`src/rtl/imem_boot_arbiter.sv`:
```
// Instruction-memory boot arbiter.
// Sequences a single-port instruction RAM through three phases. In LOAD the
// boot loader streams words into the RAM. In HOLD the port is quiet while the
// CPU is still held in reset. In RUN the CPU owns the port for fetches.
// A reload request in RUN drops the CPU back into reset and reopens LOAD.
// RAM contents are never cleared here; only the control state is reset.
module imem_boot_arbiter #(
  parameter int ADDR_W      = 10,
  parameter int HOLD_CYCLES = 2
) (
  input  logic              clk,
  input  logic              rst_n,
  input  logic              ld_valid,
  output logic              ld_ready,
  input  logic [31:0]       ld_addr,
  input  logic [31:0]       ld_data,
  input  logic              ld_last,
  input  logic              reload,
  input  logic              if_req,
  input  logic [31:0]       if_addr,
  output logic              if_gnt,
  output logic [31:0]       if_rdata,
  output logic              if_rvalid,
  output logic              ram_en,
  output logic              ram_we,
  output logic [ADDR_W-1:0] ram_addr,
  output logic [31:0]       ram_wdata,
  input  logic [31:0]       ram_rdata,
  output logic              cpu_rst_n,
  output logic              boot_done,
  output logic              ld_err,
  output logic [ADDR_W:0]   load_count
);

  typedef enum logic [1:0] {
    ST_LOAD = 2'd0,
    ST_HOLD = 2'd1,
    ST_RUN  = 2'd2
  } state_e;

  // HOLD counter runs 0 .. HOLD_CYCLES-1; keep at least one bit so the
  // declaration stays legal when HOLD_CYCLES is 1.
  localparam int HC_W = (HOLD_CYCLES > 1) ? $clog2(HOLD_CYCLES) : 1;
  localparam logic [HC_W-1:0] HOLD_LAST = HC_W'(HOLD_CYCLES - 1);

  // load_count saturates at the number of RAM words.
  localparam logic [ADDR_W:0] CNT_MAX = {1'b1, {ADDR_W{1'b0}}};

  state_e            state_q, state_d;
  logic [HC_W-1:0]   hold_cnt_q, hold_cnt_d;
  logic [ADDR_W:0]   load_count_q, load_count_d;
  logic              ld_err_q, ld_err_d;
  logic              cpu_rst_n_q;
  logic              boot_done_q;
  logic              if_rvalid_q;
  logic              ld_hs;
  logic              ld_good;
  logic              fetch_gnt;

  // Fetch address bits that never reach the RAM: byte offset and the bits
  // above the RAM window are ignored by design.
  logic              unused_if_bits;
  assign unused_if_bits = ^{if_addr[31:ADDR_W+2], if_addr[1:0]};

  // A loader word is acceptable only when word-aligned and inside the RAM.
  assign ld_good = (ld_addr[1:0] == 2'b00) &&
                   ((ld_addr >> (ADDR_W + 2)) == 32'd0);

  assign ld_hs     = (state_q == ST_LOAD) && ld_valid;
  // Reload has priority over a same-cycle fetch so no read is ever issued in
  // the cycle that leaves RUN.
  assign fetch_gnt = (state_q == ST_RUN) && if_req && !reload;

  // Next-state logic and combinational RAM-port steering.
  always_comb begin
    state_d      = state_q;
    hold_cnt_d   = hold_cnt_q;
    load_count_d = load_count_q;
    ld_err_d     = ld_err_q;
    ld_ready     = 1'b0;
    if_gnt       = 1'b0;
    ram_en       = 1'b0;
    ram_we       = 1'b0;
    ram_addr     = '0;
    ram_wdata    = 32'd0;

    unique case (state_q)
      ST_LOAD: begin
        ld_ready = 1'b1;
        if (ld_hs) begin
          if (ld_good) begin
            ram_en    = 1'b1;
            ram_we    = 1'b1;
            ram_addr  = ld_addr[ADDR_W+1:2];
            ram_wdata = ld_data;
            if (load_count_q != CNT_MAX) begin
              load_count_d = load_count_q + 1'b1;
            end
          end else begin
            ld_err_d = 1'b1;
          end
          if (ld_last) begin
            state_d    = ST_HOLD;
            hold_cnt_d = '0;
          end
        end
      end

      ST_HOLD: begin
        if (hold_cnt_q == HOLD_LAST) begin
          state_d    = ST_RUN;
          hold_cnt_d = '0;
        end else begin
          hold_cnt_d = hold_cnt_q + 1'b1;
        end
      end

      ST_RUN: begin
        if (reload) begin
          state_d      = ST_LOAD;
          load_count_d = '0;
        end else if (fetch_gnt) begin
          if_gnt   = 1'b1;
          ram_en   = 1'b1;
          ram_addr = if_addr[ADDR_W+1:2];
        end
      end

      default: begin
        state_d    = ST_LOAD;
        hold_cnt_d = '0;
      end
    endcase
  end

  // Control state register; async reset abandons any phase and reopens LOAD.
  always_ff @(posedge clk or negedge rst_n) begin
    if (!rst_n) begin
      state_q      <= ST_LOAD;
      hold_cnt_q   <= '0;
      load_count_q <= '0;
      ld_err_q     <= 1'b0;
    end else begin
      state_q      <= state_d;
      hold_cnt_q   <= hold_cnt_d;
      load_count_q <= load_count_d;
      ld_err_q     <= ld_err_d;
    end
  end

  // CPU reset and boot flag track the RUN state, registered on the same edge
  // that enters or leaves RUN so they are glitch-free.
  always_ff @(posedge clk or negedge rst_n) begin
    if (!rst_n) begin
      cpu_rst_n_q <= 1'b0;
      boot_done_q <= 1'b0;
    end else begin
      cpu_rst_n_q <= (state_d == ST_RUN);
      boot_done_q <= (state_d == ST_RUN);
    end
  end

  // Read-data valid follows each grant by the RAM's one-cycle latency.
  always_ff @(posedge clk or negedge rst_n) begin
    if (!rst_n) begin
      if_rvalid_q <= 1'b0;
    end else begin
      if_rvalid_q <= fetch_gnt;
    end
  end

  assign if_rvalid  = if_rvalid_q;
  // Data is masked to zero outside valid cycles so stale RAM output never leaks.
  assign if_rdata   = if_rvalid_q ? ram_rdata : 32'd0;
  assign cpu_rst_n  = cpu_rst_n_q;
  assign boot_done  = boot_done_q;
  assign ld_err     = ld_err_q;
  assign load_count = load_count_q;

endmodule
```
`config.mk`:
```
export PLATFORM = ihp-sg13g2
export DESIGN_NAME = imem_boot_arbiter
export DESIGN_NICKNAME = d
export VERILOG_FILES = /design/src/rtl/imem_boot_arbiter.sv
export SDC_FILE = /design/constraint.sdc
export NUM_CORES = 1
export LEC_CHECK = 0
export BUFFER_PORTS_ARGS = -buffer_cell sg13g2_buf_2
export CAP_MARGIN = 20
export CORE_ASPECT_RATIO = 2
export CORE_UTILIZATION = 35
export CTS_BUF_LIST = sg13g2_buf_8
export DETAILED_ROUTE_END_ITERATION = 10
export PLACE_DENSITY = 0.84
export SYNTH_ARGS = -nofsm -noshare
export SYNTH_HDL_FRONTEND = slang
export SYNTH_SLANG_ARGS = --single-unit
export TNS_END_PERCENT = 5
```
`constraint.sdc`:
```
create_clock -name clk -period 1.67 [get_ports clk]
set_clock_uncertainty 0.05 [all_clocks]
set_input_delay 0.167 -clock clk [delete_from_list [all_inputs] [get_ports clk]]
set_output_delay 0.167 -clock clk [all_outputs]
set_load 0.005 [all_outputs]
```
==> results.cfg <==
[layout]
layout.area.seq_um2 = 784
utilization_pct = 63.3
antenna_cells = 0
area_growth_pct = 73.0
final_cell_mix = 204 x buf_2, 81 x and2_1, 27 x buf_1, 16 x a21o_1, 16 x dfrbpq_1
final_common_cell = buf_2
drive_gt1_share_pct = 49.9
layout.nets = 569
fill_cells = 436
multi_input_area_um2 = 1780
stdcell_count = 433

[timing]
post-route-period-util_pct = 89.5
tns_ns = 0
holdWs_ns = 0.181
slew_headroom_pct = 89.3
tightest_slew_ns = 0.269
hold_viol_final = 0
finalSetupViolCount = 0
slew_violations = 0
fin_ws_ns = 0.175
min_period_ns = 1.49
rsz0062_at_grt = no
drv_fanout = 0
fmax_mhz = 669

[critical_path]
end_kind = primary output
required_ns = 1.45
start_kind = flip-flop
crit_fanout = 7
worstReg2RegStart = state_q[0]
crit_type = flip-flop to primary output
ff2ff_path_depth = 6
timing.rr.end = load_count[3]
rrSetupSlack_ns = 0.28
arrival_ns = 1.28

[floorplan]
row_count = 32
io_pins = 227
taps = 0
core-area_um2 = 7550
die_h_um = 161
design.die.area_um2 = 15700
start_util_pct = 36.6
die_x_um = 97.8

[logic_synthesis]
avgSynthCellArea_um2 = 12.9
synth_top_area_cell = dfrbpq_1
yosys_warnings = 1
synth_top_cells_by_area = dfrbpq_1 28%, and2_1 27%, a21o_1 7.4%
synthCells = 214
seq_area_frac_synth_pct = 28.4
synth_seq_cells = 16
synthesis.area_um2 = 2760
synth.distinct_cells = 28
syn_nets = 348
synth_top_area_share_pct = 28.4

[detailed_routing]
wire_per_inst_um = 27.4
wl_metal4_um = 305
drc = 0
drt_iter0_drc = 105
viasPerCell = 5.25
vias = 2273
totalWireLength_um = 11900
first_pass_iters = 4
wirelength_metal2_um = 6170
wl_metal3_um = 5410
ant_nets = 0

[global_routing]
grt_usage_pct = 10.3
grt_max_degree = 9
grt_antenna_before_repair = 0
grt_pass1_wl_um = 17200
grt_pass1_vias = 2204
grt_remaining_overflow = 0

[power]
power.density_nw_per_um2 = 357
peakVddDrop_mv = 6.26
p_leak_nw = 206

[placed_design]
io_buffers = 204
place_ws_ns = 0.148
place_inst = 428
place_congestion = 0.513
dp_hpwl_um = 10700

[cts]
cts_buffers = 5
clk_pin_slew_ns = 0.02
clkLatencyLatePin_ns = 0.14
cts_setup_buffers = 0
cts_buffer_depth = 2
cts-htree-levels = 2
cts-resized-gates = 0
cts_tree = done
ctsHoldBuffers = 0
cts_sinks = 16
root_buffer = buf_8

[flow_run]
max_cap_viol_count = 0

[hold_path]
min_from = if_req
hp-class = input port to flip-flop
hold_depth = 3
holdPathEnd = if_rvalid

[outcome]
status = completed
## how the worst max path moves through the flow
stage	start	to	slack [ns]
final	state_q[0]	ram_addr[7]	0.18
after global routing	ld_addr[31]	ram_wdata[29]	0.04
after CTS	ld_addr[30]	ram_addr[7]	0.17
after detailed placement	ld_addr[30]	load_count[9]	0.15
after global placement	ld_addr[30]	load_count[8]	0.20
after floorplan	ld_addr[30]	ram_addr[3]	0.41
## routing by layer
metal	vias to the layer above	track usage, %	part of all wire, %
Metal2	1021	26.7	52
Metal1	1184	-	-
Metal4	0	0.153	2.6
Metal5	-	0	0
Metal3	68	15.5	46
## worst max-delay path, stage by stage, from the launching register on
cell,delay [ns]
dfrbpq_1,0.23
nor2_2,0.16
nand2_2,0.08
nor3_1,0.13
buf_1,0.17
buf_1,0.15
a21o_1,0.14
buf_2,0.08
## power breakdown
part | switching, mW | internal, mW | total, mW
sequential | 0.0830 | 0.667 | 0.750
clock | 0.106 | 0.220 | 0.326
combinational | 0.332 | 0.300 | 0.632
total | 0.521 | 1.19 | 1.71
## cell families (layout without fill, tap and decap cells)
family	Yosys count	count (layout)	share of synthesized area, %
compound gates	38	38	16.0
buf+inv	26	245	7.09
flops	16	16	28.4
mux	4	4	2.63
simple gates	130	130	45.9
## cells in the mapped netlist
| cell | instances |
|---|---|
| nor3_1 | 2 |
| nand3b_1 | 2 |
| a21o_1 | 16 |
| mux2_1 | 4 |
| or2_1 | 1 |
| nand2_2 | 1 |
| nor4_1 | 2 |
| and3_1 | 1 |
| nand2_1 | 4 |
| nor2_1 | 7 |
| or4_1 | 1 |
| a21oi_1 | 7 |
| and2_1 | 81 |
| nor4_2 | 5 |
| o21ai_1 | 7 |
| buf_4 | 3 |
| buf_2 | 1 |
| dfrbpq_1 | 16 |
| nor2_2 | 1 |
| nand3_1 | 13 |
| buf_1 | 13 |
| and4_1 | 2 |
| nand2b_1 | 2 |
| a221oi_1 | 7 |
| or3_1 | 1 |
| nand4_1 | 4 |
| inv_1 | 9 |
| a22oi_1 | 1 |
## cell type report
cell class,instances,share of cell area (%)
clock buffers,5,2.47
inverters,9,1.02
multi-input cells,172,37.3
flip-flops and latches,16,16.4
repair buffers,231,42.8
## through the flow
| stage | total power [mW] | instance area, µm² |
|---|---|---|
| global placement | 1.35 | 4660 |
| CTS | 1.71 | 4780 |
| global route | 1.81 | 4780 |
| finish | 1.71 | 4780 |
| floorplan | 1.09 | 2760 |
| detailed placement | 1.38 | 4660 |
## sequential cells by signal, indices dropped and copies added, names as in the netlist
register	cells
hold_cnt_q	1
ld_err	1
load_count	11
if_rvalid	1
state_q	2
Power figures use the tool's default switching activity.
